This design was run with modified .lib files in place of the original ASAP7 PDK's. Gate delays, capacitances and power were changed (see the excerpt below), so these are not the results of the original ASAP7. The PDK's .lef, .gds and wire RC files are unchanged.

File: src/rtl/tape_pulse_player.sv
// Cassette playback source: streams a pulse-length tape image from SDRAM through a
// small prefetch FIFO and regenerates the tape level. Define TAPE_TURBO_EN for double-speed playback.
module tape_pulse_player #(
  parameter int FIFO_DEPTH = 4
) (
  input  logic        clk_sys,
  input  logic        reset,
  input  logic        ce_4p,
  input  logic        tape_loaded,
  input  logic [24:0] tape_size,
  input  logic        rewind,
  input  logic        motor,
  input  logic        turbo,
  output logic        rd_req,
  output logic [24:0] rd_addr,
  input  logic [7:0]  rd_data,
  input  logic        rd_ack,
  output logic        tape_out,
  output logic        active,
  output logic        eot,
  output logic [2:0]  dbg_state
);

  localparam int AW = $clog2(FIFO_DEPTH);

  typedef enum logic [2:0] {
    S_IDLE, S_OP, S_LO, S_HI, S_PLAY, S_STOP
  } state_t;

  state_t      state_q;
  logic [7:0]  mem_q [FIFO_DEPTH];
  logic [AW-1:0] wr_ptr_q, rd_ptr_q;
  logic [AW:0] count_q;
  logic [24:0] fetch_ptr_q, addr_q;
  logic        req_q, discard_q, loaded_q;
  logic [15:0] cnt_q, cnt_d, step_d;
  logic [7:0]  lo_q;
  logic        tape_q, active_q, eot_q;

  logic        fifo_empty, fifo_full, flush, push, pop, issue, fetch_done, expired;
  logic [7:0]  head;

  // SDRAM handshake: rd_req/rd_addr are held from issue until the rd_ack cycle;
  // rd_ack completes the single outstanding request and rd_req drops the next cycle.
  always_comb begin
    fifo_empty = (count_q == '0);
    fifo_full  = (count_q == (AW+1)'(FIFO_DEPTH));
    head       = mem_q[rd_ptr_q];
    flush      = !tape_loaded || rewind;
    push       = req_q && rd_ack && !discard_q && !flush;
    pop        = !flush && !fifo_empty &&
                 (state_q == S_OP || state_q == S_LO || state_q == S_HI);
    fetch_done = (fetch_ptr_q >= tape_size) && !req_q;
    issue      = 1'b0;
    if (tape_loaded && !req_q) begin
      if (rewind) issue = (tape_size != '0);
      else        issue = !fifo_full && (fetch_ptr_q < tape_size);
    end
`ifdef TAPE_TURBO_EN
    step_d = turbo ? 16'd2 : 16'd1;
`else
    step_d = 16'd1;
`endif
    expired = (cnt_q <= step_d);
    cnt_d   = cnt_q - step_d;
  end

`ifndef TAPE_TURBO_EN
  logic unused_turbo;
  assign unused_turbo = turbo;
`endif

  always_ff @(posedge clk_sys) begin
    if (push) mem_q[wr_ptr_q] <= rd_data;
  end

  always_ff @(posedge clk_sys) begin
    if (reset) begin
      state_q     <= S_IDLE;
      wr_ptr_q    <= '0;
      rd_ptr_q    <= '0;
      count_q     <= '0;
      fetch_ptr_q <= '0;
      addr_q      <= '0;
      req_q       <= 1'b0;
      discard_q   <= 1'b0;
      loaded_q    <= 1'b0;
      cnt_q       <= '0;
      lo_q        <= '0;
      tape_q      <= 1'b0;
      active_q    <= 1'b0;
      eot_q       <= 1'b0;
    end else begin
      loaded_q <= tape_loaded;
      if (req_q && rd_ack) begin
        req_q     <= 1'b0;
        discard_q <= 1'b0;
      end
      if (issue) begin
        req_q  <= 1'b1;
        addr_q <= rewind ? 25'd0 : fetch_ptr_q;
      end
      // A request in flight during a flush still completes, but its byte is dropped.
      if (flush) begin
        fetch_ptr_q <= '0;
        wr_ptr_q    <= '0;
        rd_ptr_q    <= '0;
        count_q     <= '0;
        if (req_q && !rd_ack) discard_q <= 1'b1;
      end else begin
        if (push) begin
          fetch_ptr_q <= fetch_ptr_q + 25'd1;
          wr_ptr_q    <= wr_ptr_q + 1'b1;
        end
        if (pop) rd_ptr_q <= rd_ptr_q + 1'b1;
        count_q <= count_q + (AW+1)'(push) - (AW+1)'(pop);
      end

      if (!tape_loaded) begin
        state_q  <= S_IDLE;
        tape_q   <= 1'b0;
        eot_q    <= 1'b0;
        active_q <= 1'b0;
      end else if (rewind) begin
        state_q  <= S_OP;
        tape_q   <= 1'b0;
        eot_q    <= 1'b0;
        active_q <= 1'b0;
      end else begin
        case (state_q)
          S_IDLE: if (!loaded_q) state_q <= S_OP;
          S_OP: begin
            if (!fifo_empty) begin
              if (head != 8'd0) begin
                cnt_q    <= {5'd0, head, 3'd0};
                active_q <= 1'b1;
                state_q  <= S_PLAY;
              end else begin
                state_q <= S_LO;
              end
            end else if (fetch_done) begin
              eot_q   <= 1'b1;
              state_q <= S_STOP;
            end
          end
          S_LO: begin
            if (!fifo_empty) begin
              lo_q    <= head;
              state_q <= S_HI;
            end
          end
          S_HI: begin
            if (!fifo_empty) begin
              if ({head, lo_q} == 16'd0) begin
                eot_q   <= 1'b1;
                state_q <= S_STOP;
              end else begin
                cnt_q    <= {head, lo_q};
                active_q <= 1'b1;
                state_q  <= S_PLAY;
              end
            end
          end
          S_PLAY: begin
            if (ce_4p && motor) begin
              if (expired) begin
                tape_q   <= ~tape_q;
                active_q <= 1'b0;
                state_q  <= S_OP;
              end else begin
                cnt_q <= cnt_d;
              end
            end
          end
          S_STOP:  state_q <= S_STOP;
          default: state_q <= S_IDLE;
        endcase
      end
    end
  end

  assign rd_req    = req_q;
  assign rd_addr   = addr_q;
  assign tape_out  = tape_q;
  assign active    = active_q;
  assign eot       = eot_q;
  assign dbg_state = state_q;

endmodule
File: config.mk
export PLATFORM = asap7
export DESIGN_NAME = tape_pulse_player
export DESIGN_NICKNAME = d
export VERILOG_FILES = /design/src/rtl/tape_pulse_player.sv
export SDC_FILE = /design/constraint.sdc
export NUM_CORES = 1
export LEC_CHECK = 0
export BC_NLDM_LIB_FILES = /design/modified/asap7sc7p5t_AO_RVT_FF_nldm_211120.lib /design/modified/asap7sc7p5t_INVBUF_RVT_FF_nldm_220122.lib /design/modified/asap7sc7p5t_OA_RVT_FF_nldm_211120.lib /design/modified/asap7sc7p5t_SIMPLE_RVT_FF_nldm_211120.lib /design/modified/asap7sc7p5t_SEQ_RVT_FF_nldm_220123.lib
export BUFFER_PORTS_ARGS = -buffer_cell BUFx2_ASAP7_75t_R
export CORE_MARGIN = 1
export CORE_UTILIZATION = 45
export CORNER = BC
export DETAILED_ROUTE_END_ITERATION = 8
export GPL_TIMING_DRIVEN = 0
export PLACE_DENSITY = 0.66
export SLEW_MARGIN = 40
export SYNTH_ARGS = -nofsm -noshare
export SYNTH_HDL_FRONTEND = slang
export SYNTH_SLANG_ARGS = --single-unit
File: constraint.sdc
# times in ps, capacitances in fF
create_clock -name clk_sys -period 550 [get_ports clk_sys]
set_input_delay 110 -clock clk_sys [delete_from_list [all_inputs] [get_ports clk_sys]]
set_output_delay 110 -clock clk_sys [all_outputs]
set_load 0.5 [all_outputs]
File: asap7_excerpts/config.mk
# From asap7/config.mk (excerpt)
# The design's config.mk overrides what is set with ?=.
export DONT_USE_CELLS          = *x1p*_ASAP7* *xp*_ASAP7*
export DONT_USE_CELLS          += SDF* ICG*
export MIN_ROUTING_LAYER       ?= M2
export MIN_CLK_ROUTING_LAYER   ?= M4
export MAX_ROUTING_LAYER       ?= M7
File: asap7_excerpts/tech.lef
# From asap7/lef/asap7_tech_1x_201209.lef (excerpt)
LAYER M1
  TYPE ROUTING ;
  DIRECTION VERTICAL ;
  PITCH 0.036 ;
  WIDTH 0.018 ;
END M1
LAYER M2
  TYPE ROUTING ;
  DIRECTION HORIZONTAL ;
  WIDTH 0.018 ;
  PITCH 0.045 0.036 ;
END M2
LAYER M3
  TYPE ROUTING ;
  DIRECTION VERTICAL ;
  PITCH 0.036 ;
  WIDTH 0.018 ;
END M3
LAYER M4
  TYPE ROUTING ;
  DIRECTION HORIZONTAL ;
  PITCH 0.048 ;
  WIDTH 0.024 ;
END M4
LAYER M5
  TYPE ROUTING ;
  DIRECTION VERTICAL ;
  PITCH 0.048 ;
  WIDTH 0.024 ;
END M5
LAYER M6
  TYPE ROUTING ;
  DIRECTION HORIZONTAL ;
  PITCH 0.064 ;
  WIDTH 0.032 ;
END M6
LAYER M7
  TYPE ROUTING ;
  DIRECTION VERTICAL ;
  PITCH 0.064 ;
  WIDTH 0.032 ;
  TYPE ROUTING ;
  DIRECTION VERTICAL ;
END M7
# From asap7/lef/asap7sc7p5t_28_R_1x_220121a.lef (excerpt)
SITE asap7sc7p5t
  CLASS CORE ;
  SIZE 0.054 BY 0.270 ;
END asap7sc7p5t
File: asap7_excerpts/setRC.tcl
# From asap7/setRC.tcl (excerpt)
# Resistance in kohm and capacitance in fF, per um of wire. Final timing uses extracted values instead.
set_layer_rc -layer M2 -resistance 4.62311E-02 -capacitance 1.84542E-01
set_layer_rc -layer M3 -resistance 3.63251E-02 -capacitance 1.53955E-01
set_layer_rc -layer M4 -resistance 2.03083E-02 -capacitance 1.89434E-01
set_layer_rc -layer M5 -resistance 1.93005E-02 -capacitance 1.71593E-01
set_layer_rc -layer M6 -resistance 1.18619E-02 -capacitance 1.76146E-01
set_layer_rc -layer M7 -resistance 1.25311E-02 -capacitance 1.47030E-01
set_wire_rc -signal -resistance 3.23151E-02 -capacitance 1.73323E-01
set_wire_rc -clock -resistance 5.13971E-02 -capacitance 1.44549E-01
File: asap7_excerpts/modified/cells.lib
/* Modified .lib (not the original ASAP7 values) */
/* Excerpt of the modified library that the flow read. It holds, for a selection of cell families,
   the type with the most total area after synthesis (run 1). Some cells of the worst setup path
   after layout (run 1) are included. Some of that path's arcs have their delay table, with only the
   index points near the path's slews and loads. The other tables are samples, cut to their first
   index points. All files have the units and conditions of the first. Everything else is left out.
   */
/* /design/modified/asap7sc7p5t_AO_RVT_FF_nldm_211120.lib (modified) */
library (asap7sc7p5t_AO_RVT_FF_nldm_211120) {
  delay_model : table_lookup;
  capacitive_load_unit (1,ff);
  leakage_power_unit : "1pW";
  time_unit : "1ps";
  voltage_unit : "1V";
  nom_voltage : 0.77;
  lu_table_template (delay_template_7x7_x1) {
    variable_1 : input_net_transition;
    variable_2 : total_output_net_capacitance;
  }
  cell (AO21x1_ASAP7_75t_R) {
    area : 0.08748;
    leakage_power () {
      value : 173.872;
    }
    pin (Y) {
      direction : output;
      function : "(A1 * A2) + (B)";
      timing () {
        related_pin : "A1";
        timing_sense : positive_unate;
        timing_type : combinational;
        cell_rise (delay_template_7x7_x1) {
          index_1 ("5, 10");
          index_2 ("0.72, 1.44, 2.88");
          values ( \
            "13.413, 15.8874, 20.3195", \
            "14.3681, 16.8465, 21.2727" \
          );
        }
      }
    }
    pin (A1) {
      direction : input;
      capacitance : 0.638608;
      rise_capacitance : 0.638608;
      fall_capacitance : 0.629945;
    }
    pin (A2) {
      direction : input;
      capacitance : 0.653198;
      rise_capacitance : 0.653198;
      fall_capacitance : 0.653021;
    }
    pin (B) {
      direction : input;
      capacitance : 0.653497;
      rise_capacitance : 0.645623;
      fall_capacitance : 0.653497;
    }
  }
}
/* /design/modified/asap7sc7p5t_INVBUF_RVT_FF_nldm_220122.lib (modified) */
library (asap7sc7p5t_INVBUF_RVT_FF_nldm_211120) {
  lu_table_template (delay_template_7x7_x1) {
    variable_1 : input_net_transition;
    variable_2 : total_output_net_capacitance;
  }
  cell (BUFx2_ASAP7_75t_R) {
    area : 0.0729;
    leakage_power () {
      value : 120.03;
    }
    pin (Y) {
      direction : output;
      function : "A";
      timing () {
        related_pin : "A";
        timing_sense : positive_unate;
        timing_type : combinational;
        cell_rise (delay_template_7x7_x1) {
          index_1 ("5, 10");
          index_2 ("2.88, 5.76");
          values ( \
            "18.6293, 23.6737", \
            "20.5187, 25.5662" \
          );
        }
      }
    }
    pin (A) {
      direction : input;
      capacitance : 0.41547;
      rise_capacitance : 0.41547;
      fall_capacitance : 0.415228;
    }
  }
  cell (INVx1_ASAP7_75t_R) {
    area : 0.04374;
    leakage_power () {
      value : 47.2935;
    }
    pin (Y) {
      direction : output;
      function : "!A";
    }
    pin (A) {
      direction : input;
      capacitance : 0.731576;
      rise_capacitance : 0.731535;
      fall_capacitance : 0.731576;
    }
  }
  cell (INVx2_ASAP7_75t_R) {
    area : 0.05832;
    pin (Y) {
      direction : output;
      function : "!A";
      timing () {
        related_pin : "A";
        timing_sense : negative_unate;
        timing_type : combinational;
        cell_fall (delay_template_7x7_x1) {
          index_1 ("20, 40, 80");
          index_2 ("1.44, 2.88");
          values ( \
            "9.34703, 13.0947", \
            "11.7302, 16.795", \
            "14.4933, 21.2124" \
          );
        }
      }
    }
    pin (A) {
      direction : input;
      capacitance : 1.41288;
      rise_capacitance : 1.41185;
      fall_capacitance : 1.41288;
    }
  }
}
/* /design/modified/asap7sc7p5t_OA_RVT_FF_nldm_211120.lib (modified) */
library (asap7sc7p5t_OA_RVT_FF_nldm_211120) {
  lu_table_template (delay_template_7x7_x1) {
    variable_1 : input_net_transition;
    variable_2 : total_output_net_capacitance;
  }
  power_lut_template (power_template_7x7_x1) {
    variable_1 : input_transition_time;
    variable_2 : total_output_net_capacitance;
  }
  cell (OA21x2_ASAP7_75t_R) {
    area : 0.10206;
    leakage_power () {
      value : 161.014;
    }
    pin (Y) {
      direction : output;
      function : "(A1 * B) + (A2 * B)";
      timing () {
        related_pin : "A1";
        timing_sense : positive_unate;
        timing_type : combinational;
        cell_rise (delay_template_7x7_x1) {
          index_1 ("5, 10, 20");
          index_2 ("1.44, 2.88");
          values ( \
            "12.7819, 14.85", \
            "13.9762, 16.0448", \
            "16.2661, 18.3134" \
          );
        }
      }
      internal_power () {
        related_pin : "B";
        when : "(!A1 * A2)";
        rise_power (power_template_7x7_x1) {
          index_1 ("5, 10, 20");
          index_2 ("1.44, 2.88, 5.76");
          values ( \
            "0.205623, 0.215139, 0.225743", \
            "0.200036, 0.20892, 0.220087", \
            "0.195532, 0.201889, 0.205805" \
          );
        }
      }
    }
    pin (A1) {
      direction : input;
      capacitance : 0.463768;
      rise_capacitance : 0.45759;
      fall_capacitance : 0.463768;
    }
    pin (A2) {
      direction : input;
      capacitance : 0.486368;
      rise_capacitance : 0.486368;
      fall_capacitance : 0.486316;
    }
    pin (B) {
      direction : input;
      capacitance : 0.477241;
      rise_capacitance : 0.477241;
      fall_capacitance : 0.471939;
    }
  }
}
/* /design/modified/asap7sc7p5t_SIMPLE_RVT_FF_nldm_211120.lib (modified) */
library (asap7sc7p5t_SIMPLE_RVT_FF_nldm_250407) {
  lu_table_template (delay_template_7x7) {
    variable_1 : input_net_transition;
    variable_2 : total_output_net_capacitance;
  }
  power_lut_template (power_template_7x7) {
    variable_1 : input_transition_time;
    variable_2 : total_output_net_capacitance;
  }
  cell (AND2x2_ASAP7_75t_R) {
    area : 0.08748;
    pin (Y) {
      direction : output;
      function : "(A * B)";
      timing () {
        related_pin : "B";
        timing_sense : positive_unate;
        timing_type : combinational;
        cell_rise (delay_template_7x7) {
          index_1 ("5, 10");
          index_2 ("1.44, 2.88, 5.76");
          values ( \
            "12.3697, 14.5044, 18.1748", \
            "13.6063, 15.7317, 19.4135" \
          );
        }
      }
    }
    pin (A) {
      direction : input;
      capacitance : 0.486353;
      rise_capacitance : 0.486353;
      fall_capacitance : 0.476643;
    }
    pin (B) {
      direction : input;
      capacitance : 0.496229;
      rise_capacitance : 0.49548;
      fall_capacitance : 0.496229;
    }
  }
  cell (AND3x1_ASAP7_75t_R) {
    area : 0.08748;
    cell_leakage_power : 92.2097;
    leakage_power () {
      value : 92.2097;
    }
    pin (Y) {
      direction : output;
      function : "(A * B * C)";
    }
    pin (A) {
      direction : input;
      capacitance : 0.561857;
      rise_capacitance : 0.561083;
      fall_capacitance : 0.561857;
    }
    pin (B) {
      direction : input;
      capacitance : 0.526704;
      rise_capacitance : 0.526704;
      fall_capacitance : 0.517097;
    }
    pin (C) {
      direction : input;
      capacitance : 0.555059;
      rise_capacitance : 0.555059;
      fall_capacitance : 0.544791;
    }
  }
  cell (MAJx2_ASAP7_75t_R) {
    area : 0.13122;
    cell_leakage_power : 170.774;
    leakage_power () {
      value : 170.774;
    }
    pin (Y) {
      direction : output;
      function : "(A * B) + (A * C) + (B * C)";
      timing () {
        related_pin : "A";
        timing_sense : positive_unate;
        timing_type : combinational;
        cell_rise (delay_template_7x7) {
          index_1 ("5, 10, 20");
          index_2 ("1.44, 2.88");
          values ( \
            "14.9038, 17.2096", \
            "16.1991, 18.5013", \
            "18.7614, 21.0568" \
          );
        }
      }
    }
    pin (A) {
      direction : input;
      capacitance : 0.640286;
      rise_capacitance : 0.640286;
      fall_capacitance : 0.63999;
    }
    pin (B) {
      direction : input;
      capacitance : 1.21318;
      rise_capacitance : 1.20246;
      fall_capacitance : 1.21318;
    }
    pin (C) {
      direction : input;
      capacitance : 1.04475;
      rise_capacitance : 1.04227;
      fall_capacitance : 1.04475;
    }
  }
  cell (NAND2x1_ASAP7_75t_R) {
    area : 0.08748;
    cell_leakage_power : 105.153;
    leakage_power () {
      value : 105.153;
    }
    pin (Y) {
      direction : output;
      function : "(!A) + (!B)";
      timing () {
        related_pin : "A";
        timing_sense : negative_unate;
        timing_type : combinational;
        cell_rise (delay_template_7x7) {
          index_1 ("5, 10, 20");
          index_2 ("0.72, 1.44, 2.88");
          values ( \
            "8.76308, 11.0256, 15.4237", \
            "10.6152, 12.8913, 17.3193", \
            "13.8926, 16.6007, 21.2033" \
          );
        }
      }
    }
    pin (A) {
      direction : input;
      capacitance : 0.787655;
      rise_capacitance : 0.787655;
      fall_capacitance : 0.763076;
    }
    pin (B) {
      direction : input;
      capacitance : 0.788801;
      rise_capacitance : 0.787626;
      fall_capacitance : 0.788801;
    }
  }
  cell (NOR2x1_ASAP7_75t_R) {
    area : 0.08748;
    cell_leakage_power : 94.0394;
    leakage_power () {
      value : 94.0394;
    }
    pin (Y) {
      direction : output;
      function : "(!A * !B)";
      timing () {
        related_pin : "A";
        timing_sense : negative_unate;
        timing_type : combinational;
        cell_rise (delay_template_7x7) {
          index_1 ("5, 10");
          index_2 ("0.72, 1.44, 2.88");
          values ( \
            "7.00172, 8.95111, 12.7639", \
            "8.25938, 10.271, 14.1028" \
          );
        }
      }
      internal_power () {
        related_pin : "B";
        rise_power (power_template_7x7) {
          index_1 ("5, 10, 20");
          index_2 ("0.72, 1.44, 2.88");
          values ( \
            "0.425427, 0.435259, 0.443166", \
            "0.414496, 0.42265, 0.433394", \
            "0.412565, 0.416702, 0.423554" \
          );
        }
      }
    }
    pin (A) {
      direction : input;
      capacitance : 1.01318;
      rise_capacitance : 0.979058;
      fall_capacitance : 1.01318;
    }
    pin (B) {
      direction : input;
      capacitance : 1.0269;
      rise_capacitance : 1.0269;
      fall_capacitance : 1.02507;
    }
  }
  cell (OR2x2_ASAP7_75t_R) {
    area : 0.08748;
    cell_leakage_power : 228.55;
    leakage_power () {
      value : 228.55;
    }
    pin (Y) {
      direction : output;
      function : "(A) + (B)";
    }
    pin (A) {
      direction : input;
      capacitance : 0.516707;
      rise_capacitance : 0.50536;
      fall_capacitance : 0.516707;
    }
    pin (B) {
      direction : input;
      capacitance : 0.514838;
      rise_capacitance : 0.514838;
      fall_capacitance : 0.514324;
    }
  }
  cell (OR5x1_ASAP7_75t_R) {
    area : 0.11664;
    pin (Y) {
      direction : output;
      function : "(A) + (B) + (C) + (D) + (E)";
      timing () {
        related_pin : "C";
        timing_sense : positive_unate;
        timing_type : combinational;
        cell_fall (delay_template_7x7) {
          index_1 ("5, 10, 20");
          index_2 ("0.72, 1.44, 2.88");
          values ( \
            "38.0598, 42.1303, 48.7287", \
            "39.2698, 43.3379, 49.932", \
            "41.5668, 45.6315, 52.2226" \
          );
        }
      }
    }
    pin (A) {
      direction : input;
      capacitance : 0.510606;
      rise_capacitance : 0.510606;
      fall_capacitance : 0.508892;
    }
    pin (B) {
      direction : input;
      capacitance : 0.47023;
      rise_capacitance : 0.459976;
      fall_capacitance : 0.47023;
    }
    pin (C) {
      direction : input;
      capacitance : 0.468427;
      rise_capacitance : 0.457674;
      fall_capacitance : 0.468427;
    }
    pin (D) {
      direction : input;
      capacitance : 0.468792;
      rise_capacitance : 0.457205;
      fall_capacitance : 0.468792;
    }
    pin (E) {
      direction : input;
      capacitance : 0.505484;
      rise_capacitance : 0.493159;
      fall_capacitance : 0.505484;
    }
  }
  cell (XNOR2x2_ASAP7_75t_R) {
    area : 0.16038;
    cell_leakage_power : 280.944;
    leakage_power () {
      value : 280.944;
    }
    pin (Y) {
      direction : output;
      function : "(A * B) + (!A * !B)";
    }
    pin (A) {
      direction : input;
      capacitance : 0.952371;
      rise_capacitance : 0.94673;
      fall_capacitance : 0.952371;
    }
    pin (B) {
      direction : input;
      capacitance : 0.892619;
      rise_capacitance : 0.892619;
      fall_capacitance : 0.808031;
    }
  }
  cell (XOR2x2_ASAP7_75t_R) {
    area : 0.16038;
    pin (Y) {
      direction : output;
      function : "(A * !B) + (!A * B)";
      timing () {
        related_pin : "B";
        timing_sense : non_unate;
        timing_type : combinational;
        cell_rise (delay_template_7x7) {
          index_1 ("10, 20, 40, 80");
          index_2 ("1.44, 2.88");
          values ( \
            "30.4705, 33.6214", \
            "34.0228, 37.1708", \
            "39.3373, 42.4714", \
            "47.0845, 50.2228" \
          );
        }
      }
    }
    pin (A) {
      direction : input;
      capacitance : 0.876327;
      rise_capacitance : 0.808473;
      fall_capacitance : 0.876327;
    }
    pin (B) {
      direction : input;
      capacitance : 0.951931;
      rise_capacitance : 0.951931;
      fall_capacitance : 0.946176;
    }
  }
}
/* /design/modified/asap7sc7p5t_SEQ_RVT_FF_nldm_220123.lib (modified) */
library (asap7sc7p5t_SEQ_RVT_FF_nldm_220123) {
  lu_table_template (delay_template_7x7) {
    variable_1 : input_net_transition;
    variable_2 : total_output_net_capacitance;
  }
  power_lut_template (passive_power_template_7x1) {
    variable_1 : input_transition_time;
  }
  cell (DFFHQNx1_ASAP7_75t_R) {
    area : 0.2916;
    leakage_power () {
      value : 244.131;
    }
    pin (QN) {
      direction : output;
      function : "IQN";
      timing () {
        related_pin : "CLK";
        timing_sense : non_unate;
        timing_type : rising_edge;
        cell_rise (delay_template_7x7) {
          index_1 ("5, 10");
          index_2 ("0.72, 1.44");
          values ( \
            "38.8181, 42.6491", \
            "40.627, 44.4122" \
          );
        }
      }
    }
    pin (CLK) {
      direction : input;
      capacitance : 0.495909;
      rise_capacitance : 0.491577;
      fall_capacitance : 0.495909;
      internal_power () {
        when : "(!D * !QN)";
        fall_power (passive_power_template_7x1) {
          index_1 ("5, 10");
          values ( \
            "0.737237, 0.731286" \
          );
        }
      }
    }
    pin (D) {
      direction : input;
      capacitance : 0.590282;
      rise_capacitance : 0.590282;
      fall_capacitance : 0.588293;
    }
    ff (IQN,IQNN) {
      clocked_on : "CLK";
      next_state : "!D";
    }
  }
}
# results with the modified .lib
## Use of the excerpt's cells after synthesis (run 1)

Instances and area:

| cell | count | area (µm²) |
|---|---|---|
| DFFHQNx1 | 124 | 36.158 |
| OA21x2 | 63 | 6.430 |
| NOR2x1 | 68 | 5.949 |
| BUFx2 | 72 | 5.249 |
| AO21x1 | 59 | 5.161 |
| NAND2x1 | 58 | 5.074 |
| AND3x1 | 39 | 3.412 |
| INVx1 | 67 | 2.931 |
| XNOR2x2 | 17 | 2.726 |
| AND2x2 | 27 | 2.362 |
| OR2x2 | 25 | 2.187 |
| XOR2x2 | 11 | 1.764 |
| OR5x1 | 14 | 1.633 |
| MAJx2 | 6 | 0.787 |
| INVx2 | 1 | 0.058 |
| other types (19) | 141 | 16.709 |
| total | 792 | 98.590 |

## Cell delays on the worst setup path of the routed design (run 1)

Loads are pin plus wire capacitance. Wire resistance can move a delay away from a plain table lookup.

- Path kind: input -> register
- Arrival at the input port: 110.0 ps

Arc by arc:

| cell | pins | transitions | input wire delay (ps) | input slew (ps) | fanout | load capacitance (fF) | cell delay (ps) |
|---|---|---|---|---|---|---|---|
| BUFx2 | A to Y | rise to rise | 0.0 | 0.1 | 5 | 4.65 | 19.2 |
| INVx2 | A to Y | rise to fall | 1.3 | 22.2 | 3 | 2.84 | 13.3 |
| OR5x1 | C to Y | fall to fall | 0.3 | 16.5 | 1 | 0.52 | 39.6 |
| BUFx3 | A to Y | fall to fall | 0.0 | 12.8 | 9 | 7.68 | 24.8 |
| OR5x1 | D to Y | fall to fall | 0.9 | 20.9 | 5 | 3.63 | 56.5 |
| OR5x1 | D to Y | fall to fall | 0.4 | 35.3 | 1 | 0.59 | 45.0 |
| BUFx3 | A to Y | fall to fall | 0.0 | 13.6 | 9 | 7.72 | 24.5 |
| OR5x1 | E to Y | fall to fall | 2.3 | 22.6 | 5 | 3.71 | 57.1 |
| OR5x1 | E to Y | fall to fall | 0.6 | 36.0 | 2 | 1.72 | 51.0 |
| XOR2x2 | B to Y | fall to rise | 0.1 | 21.9 | 1 | 0.51 | 32.5 |
| AND2x2 | B to Y | rise to rise | 0.0 | 7.9 | 1 | 0.64 | 11.9 |

- Arrival: 491.6 ps
- Data required time: 609.2 ps
- Setup slack: 117.5 ps

# results with the modified .lib
==> metrics.md, run 1 <==
| Metric | Value |
|---|---|
| Status | `complete, no violations` |
| Hold Crit Class | `reg -> reg` |
| Tmin final | `432 ps` |
| Avg WL per Cell | `1.99 µm` |
| Simple-gate share of the synthesized area | `25.5%` |
| Mapped Nets | `834` |
| H-tree levels | `4` |
| NetSw | `0.000190 W` |
| Setup Skew | `6.03 ps` |
| Die Ht | `16.8 µm` |
| Routed Antenna Nets | `0` |
| Setup tns final | `0 ps` |
| Combinational share of power | `11.0%` |
| Most Frequent Cell on Critical Path | `OR5x1` |
| Top-count cell post-synth | `DFFHQNx1` |
| First-pass GRT wire length | `3140 µm` |
| Adder-Cell Fraction of Synth Area | `1.01%` |
| Core box area | `215 µm²` |
| Post-Route WL | `1990 µm` |
| Share of the synthesized area in the top cell type | `36.7%` |
| Number of buffers created by CTS | `17` |
| Syn avg cell area | `0.124 µm²` |
| Sequential Power Share | `45.2%` |
| Ys flop type | `DFFHQNx1` |
| M2 Wirelength | `874 µm` |
| Clk network pwr share | `43.8%` |
| Fin nets | `922` |
| Diodes inserted | `0` |
| Boundary Pins | `73` |
| Via count | `7075` |
| Std cell rows | `54` |
| Clock buffer depth | `2` |
| Worst relative slew slack | `78.9%` |
| Xor-xnor portion of the synthesized cell area | `4.55%` |
| CP Class | `in -> reg` |
| Crit-path slowest cell | `OR5x1` |
| Share of cells above drive strength 1 | `41.6%` |
| Hold-fix buffers at CTS | `0` |
| M4 WL | `134 µm` |
| Synth-to-layout area growth | `13.4%` |
| Routability-driven placement congestion ratio | `0.582` |
| Drc violations | `0` |
| Internal power | `0.000621 W` |
| Yosys cell types | `34` |
| CTS tree | `done` |
| DRT iter0 DRCs | `136` |
| CP Launch Type | `input port` |
| Multi-input logic area | `53.8 µm²` |
| Fin. max-slew vios | `0` |
| Worst skew pair latency | `71 ps` |
| YS warnings | `1` |
| Leading area contributor after synthesis | `DFFHQNx1` |
| Final setup viols | `0` |
| Largest net degree at the start of global routing | `17` |
| Initial Util | `45.9%` |
| Worst Max-Slew Pin Slew | `67.5 ps` |
| Compound-Gate Fraction of Synth Area | `23.5%` |
| Layout fillers | `1163` |
| Top Family by Delay on Critical Path | `simple AND/OR/NAND/NOR gates` |
| Post-synthesis register bit count | `124` |
| Worst Setup End Kind | `register` |
| Clock Root Buffer | `BUFx4` |
| Clock sinks | `124` |
| PwrDens | `7250 nW/µm²` |
| Cell Area, Synth | `98.6 µm²` |
| GRT Total Usage | `8.65%` |
| Drt pass-1 iters | `4` |
| Max rail drop VDD | `3.31 mV` |
| Fmax | `2.31 GHz` |
| Buffers & Inverters on Critical Path | `4` |
| Crit-path cells | `BUFx2 > INVx2 > OR5x1 > BUFx3 > OR5x1 > OR5x1 > BUFx3 > OR5x1 > OR5x1 > XOR2x2 > AND2x2` |
| RSZ-0062 raised after global routing | `no` |
| MaxCap Viol Count | `0` |
| Die ar. | `282 µm²` |
| Largest family of logic cells by synthesized area | `simple AND/OR/NAND/NOR gates` |
| Cts repair resizes | `0` |
| Ys async rst share | `0%` |
| CTS clk-pin slew, worst paths | `13 ps` |
| Crit-path max cell delay | `57 ps` |
| Setup bufs post-CTS | `0` |
| Most frequent cells after synthesis | `DFFHQNx1 (124), BUFx2 (72), NOR2x1 (68)` |
| Leakage power | `123 nW` |
| Req. time, crit path | `609 ps` |
| Final period utilization | `78.6%` |
| Via-per-instance ratio | `7.08` |
| Top cells by area, synth | `DFFHQNx1 (37%), OA21x2 (6.5%), NOR2x1 (6.0%), BUFx2 (5.3%), AO21x1 (5.2%)` |
| Net Sw Frac | `23.4%` |
| Register area | `36.2 µm²` |
| Arrival @ worst endpoint | `492 ps` |
| Vias in the first global route | `6441` |
| Post-Syn Instances | `792` |
| Crit path max fanout | `9` |
| Final HPWL DP | `1480 µm` |
| Count of final hold-check violations | `0` |
| WL M3 | `911 µm` |
| Total power | `0.000811 W` |
| Register area share after synthesis | `36.7%` |
| Port Buffer Count | `69` |
| Die W | `16.8 µm` |
| Grt total ovfl | `0` |
==> kinds of logic after synthesis <==
family                     count (synthesis)
and+or+nand+nor                          276
buffers and inverters                    144
AOI/OAI and AO/OA                        213
xor gates and xnor gates                  28
adders and majority gates                  7
DFF                                      124
==> tightest hold or removal path: cells and delay by family (launching register included) <==
kind | cells | cell delay, ps
compound gates | 1 | 6
flops | 1 | 47
simple gates | 1 | 10
==> cell type report <==
class	instances	area share [%]
multi-input cells	524	48.1
repair buffers	69	4.50
clock inverters	9	0.665
flip-flops and latches	124	32.3
plain buffers	76	5.06
inverters	68	2.67
well taps	108	2.82
clock buffers	22	3.85
==> flip-flops by register name, summed over array words and instances (netlist names), 2 cells and up, named ones only <==
signal       flops
dbg_state        3
lo_q             8
wr_ptr_q         2
rd_ptr_q         2
rd_addr         25
fetch_ptr_q     25
mem_q           32
count_q          3
cnt_q           16
==> power groups by stage <==
stage	clock network [W]	registers (W)	logic (W)
2_1_floorplan	0	0.000377	0.0000696
3_5_place_dp	0	0.000378	0.0000888
4_1_cts	0.000358	0.000366	0.0000891
6_report	0.000355	0.000366	0.0000895
5_1_grt	0.000369	0.000367	0.0000934
3_3_place_gp	0	0.000378	0.0000886
==> cell usage in the layout (no fill, tap or decap), types with 3 or more instances in the layout <==
| cell | n |
|---|---|
| XOR2x2 | 11 |
| AO21x1 | 59 |
| AND3x1 | 39 |
| AND5x1 | 3 |
| OR4x1 | 17 |
| NOR2x1 | 68 |
| DFFHQNx1 | 124 |
| AND4x1 | 4 |
| OA21x2 | 63 |
| BUFx2 | 141 |
| AO32x1 | 8 |
| OA211x2 | 37 |
| OR2x2 | 25 |
| AOI21x1 | 10 |
| INVx1 | 67 |
| AND2x2 | 27 |
| OA22x2 | 8 |
| AOI211x1 | 9 |
| AOI22x1 | 5 |
| OAI21x1 | 9 |
| OR5x1 | 14 |
| MAJx2 | 6 |
| XNOR2x2 | 17 |
| NAND2x1 | 58 |
| OR3x1 | 19 |
| INVx4 | 6 |
| BUFx10 | 16 |
| BUFx3 | 6 |
| INVx2 | 3 |
| AO22x1 | 3 |
==> metal layers <==
metal  vias up  share of wire, %  GRT usage (%)
M7           -                 0              0
M1        2869                 -              -
M6           0                 0              0
M2        3848                44           21.4
M3         299                46           16.1
M4          59               6.7           2.07
M5           0               3.5           2.88
==> per-stage QoR <==
stage / cell area, µm² / hold slack [ps] / utilization, % / worst slack, ps / std cells
after CTS: 112 / 48.4 / 52.0 / 121 / 1000
final: 112 / 48.9 / 52.0 / 118 / 1000
after global placement: 107 / 47.5 / 49.7 / 44.9 / 969
after global routing: 112 / 50.0 / 52.0 / 115 / 1000
after detailed placement: 107 / 48.0 / 49.7 / 44.0 / 969
after floorplan: 98.6 / 46.0 / - / 81.1 / 792
==> path summary, 6_finish.rpt <==
kind	startpoint	endpoint	slack, ps	cells past startpoint
setup / recovery	tape_loaded	fetch_ptr_q[24]$_SDFFE_PP0P_	118	11
hold / removal	tape_out$_SDFFE_PP0P_	tape_out$_SDFFE_PP0P_	49	2
setup reg to reg	rd_req$_SDFFE_PP0P_	fetch_ptr_q[24]$_SDFFE_PP0P_	135	10
hold reg to reg	tape_out$_SDFFE_PP0P_	tape_out$_SDFFE_PP0P_	49	2
Power figures use the tool's default switching activity.
==> run 2: changes to the inputs <==
--- a/config.mk
+++ b/config.mk
@@ -5,6 +5,7 @@
 export SDC_FILE = /design/constraint.sdc
 export NUM_CORES = 1
 export LEC_CHECK = 0
+export ABC_AREA = 1
 export BC_NLDM_LIB_FILES = /design/modified/asap7sc7p5t_AO_RVT_FF_nldm_211120.lib /design/modified/asap7sc7p5t_INVBUF_RVT_FF_nldm_220122.lib /design/modified/asap7sc7p5t_OA_RVT_FF_nldm_211120.lib /design/modified/asap7sc7p5t_SIMPLE_RVT_FF_nldm_211120.lib /design/modified/asap7sc7p5t_SEQ_RVT_FF_nldm_220123.lib
 export BUFFER_PORTS_ARGS = -buffer_cell BUFx2_ASAP7_75t_R
 export CORE_MARGIN = 1
@@ -12,7 +13,7 @@
 export CORNER = BC
 export DETAILED_ROUTE_END_ITERATION = 8
 export GPL_TIMING_DRIVEN = 0
-export PLACE_DENSITY = 0.66
+export PLACE_DENSITY = 0.68
 export SLEW_MARGIN = 40
 export SYNTH_ARGS = -nofsm -noshare
 export SYNTH_HDL_FRONTEND = slang
==> constraint.sdc (replaced) <==
# times in ps, capacitances in fF
create_clock -name clk_sys -period 353 [get_ports clk_sys]
set_input_delay 70.6 -clock clk_sys [delete_from_list [all_inputs] [get_ports clk_sys]]
set_output_delay 70.6 -clock clk_sys [all_outputs]
set_load 0.5 [all_outputs]
# results with the modified .lib
==> run 2 against run 1 <==
  * Worst hold slack got worse by 33 ps
  * Clock skew rose by 0.062 ps
  * Setup slack got worse by 34 ps
  * Via count rose by 16%
  * Non-clock buffer count fell by 8
  * Critical endpoint is now cnt_q[15]$_SDFFE_PP0P_
  * Sequential share of layout area fell by 5.0 points
  * Final area rose by 18%
  * Area after synthesis rose by 19%
  * Sequential power rose by 57%
==> metrics.md, run 2 <==
| Metric | Value |
|---|---|
| Status | `complete, no violations` |
| Fmax | `3.72 GHz` |
| Max rail drop VDD | `3.91 mV (+18%)` |
| Pre-CTS setup slack | `36.9 ps (-7.08 ps)` |
| Hold Crit Class | `in -> reg` |
| Fin. max-slew vios | `0 (unchanged)` |
| Via-per-instance ratio | `6.80 (-3.9%)` |
| Vias in the first global route | `7791 (+21%)` |
| Post-synthesis register bit count | `124 (unchanged)` |
| PwrDens | `10300 nW/µm² (+42%)` |
| Die Ht | `18.1 µm (+7.9%)` |
| Synth-to-layout area growth | `13.0%` |
| Final HPWL DP | `1770 µm (+20%)` |
| YS warnings | `1 (unchanged)` |
| Most frequent cells in the layout | `OAI21x1 (139), INVx1 (131), DFFHQNx1 (124)` |
| Crit path max fanout | `10 (+1)` |
| Hold-fix buffers at CTS | `0 (unchanged)` |
| GRT Total Usage | `8.87% (+0.22 points)` |
| Share of cells above drive strength 1 | `28.8% (-13 points)` |
| Leakage power | `138 nW (+13%)` |
| CP Class | `reg -> reg` |
| Arrival @ worst endpoint | `331 ps (-161 ps)` |
| Max FFs per register | `32 (unchanged)` |
| Die W | `18.1 µm (+7.9%)` |
| Top-count cell post-synth | `OAI21x1` |
| Diodes inserted | `0 (unchanged)` |
| Worst skew pair latency | `73 ps (+2 ps)` |
| Setup Skew | `6.09 ps (+0.0620 ps)` |
| First-pass GRT wire length | `3720 µm (+19%)` |
| Leading area contributor after synthesis | `DFFHQNx1` |
| Clock Root Buffer | `BUFx4` |
| Tmin final | `269 ps` |
| Commonest non-fill, non-tap cell in the layout | `OAI21x1` |
| Clock sinks | `124 (unchanged)` |
| Count of final hold-check violations | `0 (unchanged)` |
| Req. time, crit path | `415 ps (-194 ps)` |
| Port Buffer Count | `68 (-1.4%)` |
| RSZ-0062 raised after global routing | `no` |
| CTS clk-pin slew, worst paths | `19 ps (+6 ps)` |
| Final setup viols | `0 (unchanged)` |
| Setup bufs post-CTS | `0 (unchanged)` |
| Largest Register | `mem_q` |
| Routed Antenna Nets | `0 (unchanged)` |
| Mapped Nets | `1034 (+24%)` |
| Fin util | `51.6% (-0.39 points)` |
| Crit Reg-Reg Endpoint | `cnt_q[15]$_SDFFE_PP0P_` |
| Avg WL per Cell | `1.92 µm (-3.3%)` |
| H-tree levels | `4 (unchanged)` |
| MaxCap Viol Count | `0 (unchanged)` |
| Worst relative slew slack | `73.8% (-5.1 points)` |
| Number of buffers created by CTS | `17 (unchanged)` |
| Final period utilization | `76.2%` |
| Register area share after synthesis | `30.9% (-5.8 points)` |
| Initial Util | `45.7% (-0.17 points)` |
| DRT iter0 DRCs | `168 (+24%)` |
| Post-Syn Instances | `992 (+25%)` |
| Std cell rows | `59 (+9.3%)` |
| Drc violations | `0 (unchanged)` |
| Cts repair resizes | `0 (unchanged)` |
| Share of the synthesized area in the top cell type | `30.9% (-5.8 points)` |
| Post-Route WL | `2330 µm (+17%)` |
| Ys async rst share | `0% (unchanged)` |
| Die ar. | `329 µm² (+16%)` |
| Worst Setup End Kind | `register` |
| Largest net degree at the start of global routing | `17 (unchanged)` |
| Syn avg cell area | `0.118 µm² (-5.1%)` |
| Most frequent cells after synthesis | `OAI21x1 (139), INVx1 (131), DFFHQNx1 (124)` |
| Core box area | `256 µm² (+19%)` |
| Setup slack, reg-to-reg | `84 ps (-51 ps)` |
| Routability-driven placement congestion ratio | `0.571 (-1.9%)` |
| Setup tns final | `0 ps (unchanged)` |
| Worst Hold End | `mem_q[3][1]$_DFFE_PP_` |
| Fin nets | `1121 (+22%)` |
| HP Start | `rd_data[1]` |
| Top cells by area, synth | `DFFHQNx1 (31%), OAI21x1 (14%), NOR2x1 (8.4%), NAND2x1 (5.8%), INVx1 (4.9%)` |
| CP Launch Type | `register` |
| Cell Area, Synth | `117 µm² (+19%)` |
| Worst setup margin | `84.0 ps (-33.6 ps)` |
| Ys flop type | `DFFHQNx1` |
| WHS Path Cells | `2 (unchanged)` |
| CTS tree | `done` |
| Clock buffer depth | `2 (unchanged)` |
| Worst Max-Slew Pin Slew | `83.8 ps (+16.2 ps)` |
| Boundary Pins | `73 (unchanged)` |
| Via count | `8230 (+16%)` |
| Grt total ovfl | `0 (unchanged)` |
| FF-to-FF path depth | `13 (+3)` |
| Drt pass-1 iters | `3 (-1)` |
| Yosys cell types | `41 (+21%)` |
-- run 2: cell types whose count changed in the layout (fill, tap and decap cells not counted), sizes merged, moves of 11 or more --
cell,change
OR3,-15
NAND2,+22
NOR2,+49
OAI22,+11
OA21,-41
AND2,+38
OR2,-20
OR5,-14
XNOR2,-14
AOI21,+33
BUF,-13
OAI21,+130
OA211,-26
INV,+68
-- run 2: how the worst max path moves through the flow --
stage | startpoint | endpoint | depth (start not counted)
floorplan | rewind | count_q[2]$_SDFF_PP0_ | 9
global placement | rewind | count_q[2]$_SDFF_PP0_ | 10
detailed placement | rewind | count_q[2]$_SDFF_PP0_ | 10
CTS | fetch_ptr_q[17]$_SDFFE_PP0P_ | rd_addr[2]$_SDFFE_PP0P_ | 13
global route | rd_req$_SDFFE_PP0P_ | count_q[2]$_SDFF_PP0_ | 10
finish | register | cnt_q[15]$_SDFFE_PP0P_ | 13
-- run 2: layout make-up --
cell class / instances / area (µm²)
clock inverter: 15 / 3.44
inverter: 138 / 6.27
clock buffer: 17 / 3.37
fill: 1370 / 124
sequential: 124 / 36.2
timing repair buffer: 68 / 4.96
buffer: 69 / 6.81
tap: 118 / 3.44
multi-input combinational: 661 / 67.9
-- run 2: power by group --
group	leakage [nW]	internal, W	switching, W	total [W]
Clock	6.60	0.000294	0.000289	0.000582
Sequential	31.3	0.000560	0.0000139	0.000574
Combinational	101	0.0000951	0.000115	0.000210
Total	138	0.000949	0.000418	0.00137
-- run 2: stage by stage --
step                      hold WS (ps)  cells  instance area (µm²)  power, W
after floorplan                   40.9    992                  117  0.000763
after global placement            42.1   1178                  126  0.000804
after detailed placement          42.5   1178                  126  0.000804
after CTS                         14.2   1210                  132   0.00137
after global routing              12.1   1210                  132   0.00140
final                             16.2   1210                  132   0.00137
-- run 2: critical path, cell delays in order, from the launching register on --
cell and delay (ps):
DFFHQNx1 48, BUFx12f 24, INVx11 12, BUFx12f 20, NOR2x1 9, OAI22x1 17
AND2x2 15, AND3x2 18, NAND2x2 10, OAI21x1 15, NOR2x2 19, BUFx12f 23
AND3x2 13, NOR2x2 6
-- run 2: cell families (layout without fill, tap and decap cells) --
logic type	Yosys count	count (layout)	synth area share, %
XOR/XNOR	15	15	2.05
flip-flops	124	124	30.9
adder cells (fa/ha/maj)	3	3	0.398
AO/OA/AOI/OAI	299	299	28.7
AND/OR/NAND/NOR	344	344	26.9
buffers and inverters	207	307	11.2
-- run 2: routing by layer --
| metal | share of wire (%) | global-route usage [%] | wire length [µm] |
|---|---|---|---|
| M4 | 6.4 | 2.27 | 150 |
| M5 | 2.4 | 2.25 | 55 |
| M2 | 41 | 20.3 | 954 |
| M3 | 50 | 18.4 | 1170 |
| M6 | 0 | 0 | 0 |
| M7 | 0 | 0 | 0 |
==> run 3: changes to the inputs <==
--- a/config.mk
+++ b/config.mk
@@ -5,7 +5,7 @@
 export SDC_FILE = /design/constraint.sdc
 export NUM_CORES = 1
 export LEC_CHECK = 0
-export ABC_AREA = 1
+export ABC_AREA = 0
 export BC_NLDM_LIB_FILES = /design/modified/asap7sc7p5t_AO_RVT_FF_nldm_211120.lib /design/modified/asap7sc7p5t_INVBUF_RVT_FF_nldm_220122.lib /design/modified/asap7sc7p5t_OA_RVT_FF_nldm_211120.lib /design/modified/asap7sc7p5t_SIMPLE_RVT_FF_nldm_211120.lib /design/modified/asap7sc7p5t_SEQ_RVT_FF_nldm_220123.lib
 export BUFFER_PORTS_ARGS = -buffer_cell BUFx2_ASAP7_75t_R
 export CORE_MARGIN = 1
@@ -13,7 +13,7 @@
 export CORNER = BC
 export DETAILED_ROUTE_END_ITERATION = 8
 export GPL_TIMING_DRIVEN = 0
-export PLACE_DENSITY = 0.68
+export PLACE_DENSITY = 0.69
 export SLEW_MARGIN = 40
 export SYNTH_ARGS = -nofsm -noshare
 export SYNTH_HDL_FRONTEND = slang
==> constraint.sdc (replaced) <==
# times in ps, capacitances in fF
create_clock -name clk_sys -period 245 [get_ports clk_sys]
set_input_delay 49 -clock clk_sys [delete_from_list [all_inputs] [get_ports clk_sys]]
set_output_delay 49 -clock clk_sys [all_outputs]
set_load 0.5 [all_outputs]
# results with the modified .lib
==> run 3 against run 2 <==
  * The run now ends with negative setup slack unresolved
  * Setup slack got worse by 180 ps
  * Clock-buffer cell count up 3
  * Clock power rose by 59%
  * Global-route usage about the same
  * Combinational power rose by 2%
  * Die area shrank 14%
  * Clock skew is 0.61 ps lower
  * Largest power group unchanged
==> metrics.md, run 3 (synthesized netlist as in run 1, its figures left out) <==
| Metric | Value |
|---|---|
| Boundary Pins | `73 (unchanged)` |
| GRT Max-Usage Layer | `M2` |
| Number of buffers created by CTS | `17 (unchanged)` |
| Leakage power | `141 nW (+1.5%)` |
| Std cell rows | `54 (-8.5%)` |
| CTS tree | `done` |
| WHS Path Cells | `3 (+1)` |
| Final setup viols | `66 (+66)` |
| Worst relative slew slack | `78.3% (+4.5 points)` |
| Final instance area | `121 µm² (-8.9%)` |
| Die Ht | `16.8 µm (-7.3%)` |
| Routability-driven placement congestion ratio | `0.561 (-1.8%)` |
| Multi-input logic area | `54.2 µm² (-20%)` |
| Final period utilization | `138% (+62 points)` |
| Initial Util | `45.9% (+0.17 points)` |
| Req. time, crit path | `305 ps (-110 ps)` |
| CP Launch Type | `register` |
| FF-to-FF path depth | `8 (-5)` |
| Worst Max-Slew Pin Slew | `69.4 ps (-14.3 ps)` |
| Global routing usage on M2 | `21.4% (+1.1 points)` |
| GR Util M3 | `17.0% (-1.3 points)` |
| Port Buffer Count | `69 (+1.5%)` |
| Avg WL per Cell | `1.96 µm (+1.9%)` |
| Fin. max-slew vios | `0 (unchanged)` |
| First-pass GRT wire length | `3230 µm (-13%)` |
| Setup tns final | `-4047 ps (-4047 ps)` |
| Register area | `36.2 µm² (about the same)` |
| Largest net degree at the start of global routing | `18 (+1)` |
| FF-to-FF Start | `discard_q$_SDFF_PP0_` |
| Grt total ovfl | `0 (unchanged)` |
| Largest Register | `mem_q` |
| RSZ-0062 raised after global routing | `yes` |
| Core box area | `215 µm² (-16%)` |
| Share of cells above drive strength 1 | `46.4% (+18 points)` |
| Max rail drop VDD | `6.35 mV (+63%)` |
| CTS clk-pin slew, worst paths | `14 ps (-5 ps)` |
| Commonest non-fill, non-tap cell in the layout | `BUFx2` |
| Status | `finished, violations left` |
| PwrDens | `16300 nW/µm² (+58%)` |
| Die ar. | `282 µm² (-14%)` |
| Via-per-instance ratio | `6.94 (+2.1%)` |
| Setup Skew | `5.49 ps (-0.608 ps)` |
| Routed Antenna Nets | `0 (unchanged)` |
| Clock buffer depth | `2 (unchanged)` |
| Worst setup margin | `-94.2 ps (-178 ps)` |
| Worst skew pair latency | `71 ps (-2 ps)` |
| GRT Total Usage | `8.88% (+0.0098 points)` |
| Worst Hold End | `dbg_state[0]$_SDFFE_PP0P_` |
| Final HPWL DP | `1460 µm (-17%)` |
| Hold Crit Class | `in -> reg` |
| Drt pass-1 iters | `4 (+1)` |
| Vias in the first global route | `6710 (-14%)` |
| Crit Reg-Reg Endpoint | `fetch_ptr_q[24]$_SDFFE_PP0P_` |
| Layout fillers | `1149 (-16%)` |
| Drc violations | `0 (unchanged)` |
| Via count | `7326 (-11%)` |
| Fin nets | `976 (-13%)` |
| Arrival @ worst endpoint | `399 ps (+68 ps)` |
| Post-Route WL | `2070 µm (-11%)` |
| Count of final hold-check violations | `0 (unchanged)` |
| Post-DP Area | `108 µm² (-14%)` |
| Die W | `16.8 µm (-7.3%)` |
| Tmin final | `339 ps (+70.1 ps)` |
| Max FFs per register | `32 (unchanged)` |
| M4 Usage GRT | `2.39% (+0.12 points)` |
| Failing checks | `negative setup slack` |
| Fmax | `2.95 GHz (-21%)` |
| Clock Root Buffer | `BUFx4` |
| WHS | `3.80 ps (-12.4 ps)` |
| Synth-to-layout area growth | `22.2%` |
| Total power | `0.00196 W (+43%)` |
| Worst Setup End Kind | `register` |
| Clock sinks | `124 (unchanged)` |
| CP Class | `reg -> reg` |
| Diodes inserted | `0 (unchanged)` |
| DRT iter0 DRCs | `124 (-26%)` |
| MaxCap Viol Count | `0 (unchanged)` |
| Crit path max fanout | `4 (-6)` |
| Most frequent cells in the layout | `BUFx2 (126), DFFHQNx1 (122), NOR2x1 (66)` |
| HP Start | `tape_loaded` |
| Setup slack, reg-to-reg | `-94 ps (-178 ps)` |
| H-tree levels | `4 (unchanged)` |
run 3: cell types whose count changed in the layout (fill, tap and decap cells not counted), moves of 21 or more:
cell,change
OA211x2,+26
BUFx6f,+22
INVx1,-67
OA21x2,+41
AOI21x1,-33
OAI21x1,-130
NOR2x1,-47
OR2x2,+21
AND2x2,-37
BUFx3,+30
NAND2x1,-23
run 3: how the worst max path moves through the flow:
stage | startpoint | end | slack (ps) | cells after the start
3_5_place_dp | tape_loaded | fetch_ptr_q[24]$_SDFFE_PP0P_ | -172 | 11
2_1_floorplan | rewind | fetch_ptr_q[24]$_SDFFE_PP0P_ | -135 | 10
5_1_grt | discard_q$_SDFF_PP0_ | fetch_ptr_q[24]$_SDFFE_PP0P_ | -100 | 8
4_1_cts | rd_req$_SDFFE_PP0P_ | fetch_ptr_q[24]$_SDFFE_PP0P_ | -124 | 10
3_3_place_gp | tape_loaded | fetch_ptr_q[24]$_SDFFE_PP0P_ | -173 | 11
6_report | discard_q$_SDFF_PP0_ | fetch_ptr_q[24]$_SDFFE_PP0P_ | -94 | 8
run 3: critical path: stages (launching register included):
cell,delay [ps]
DFFHQNx1,45
INVx1,12
OR5x1,41
OR5x1,42
OR5x1,52
OR5x1,49
OR5x1,44
XOR2x2,32
AND2x2,12
run 3: area by class of cell:
type / count / area share [%]
plain buffers: 63 / 4.69
clock buffers: 20 / 3.88
clock inverters: 12 / 1.55
inverters: 68 / 2.53
multi-input cells: 524 / 45.0
flip-flops and latches: 124 / 30.0
well taps: 108 / 2.61
repair buffers: 136 / 9.69
run 3: routing by layer:
layer / vias up / routed length (µm)
M4: 68 / 177
M3: 390 / 968
M5: 2 / 62
M7: - / 0
M6: 0 / 0
M1: 2977 / -
M2: 3889 / 860
run 3: report_power, final:
group          internal, W  switching, W
clock             0.000557      0.000368
sequential        0.000805     0.0000159
combinational     0.000114      0.000100
run 3: metrics by stage:
| step | utilization [%] | cells | worst slack, ps |
|---|---|---|---|
| 5_1_grt | 56.1 | 1055 | -99.9 |
| 3_5_place_dp | 50.3 | 969 | -172 |
| 3_3_place_gp | 50.3 | 969 | -173 |
| 6_report | 56.1 | 1055 | -94.2 |
| 4_1_cts | 55.3 | 1037 | -124 |
| 2_1_floorplan | - | 792 | -135 |
run 3: repair_timing:
action | CTS | global route
hold buffers | 10 | 1
pin swaps | 25 | 31
setup endpoints to repair | 102 | 104
hold endpoints to repair | 31 | 2
gates resized for setup | 32 | 16
setup buffers | 28 | 25
cloned | 4 | 1
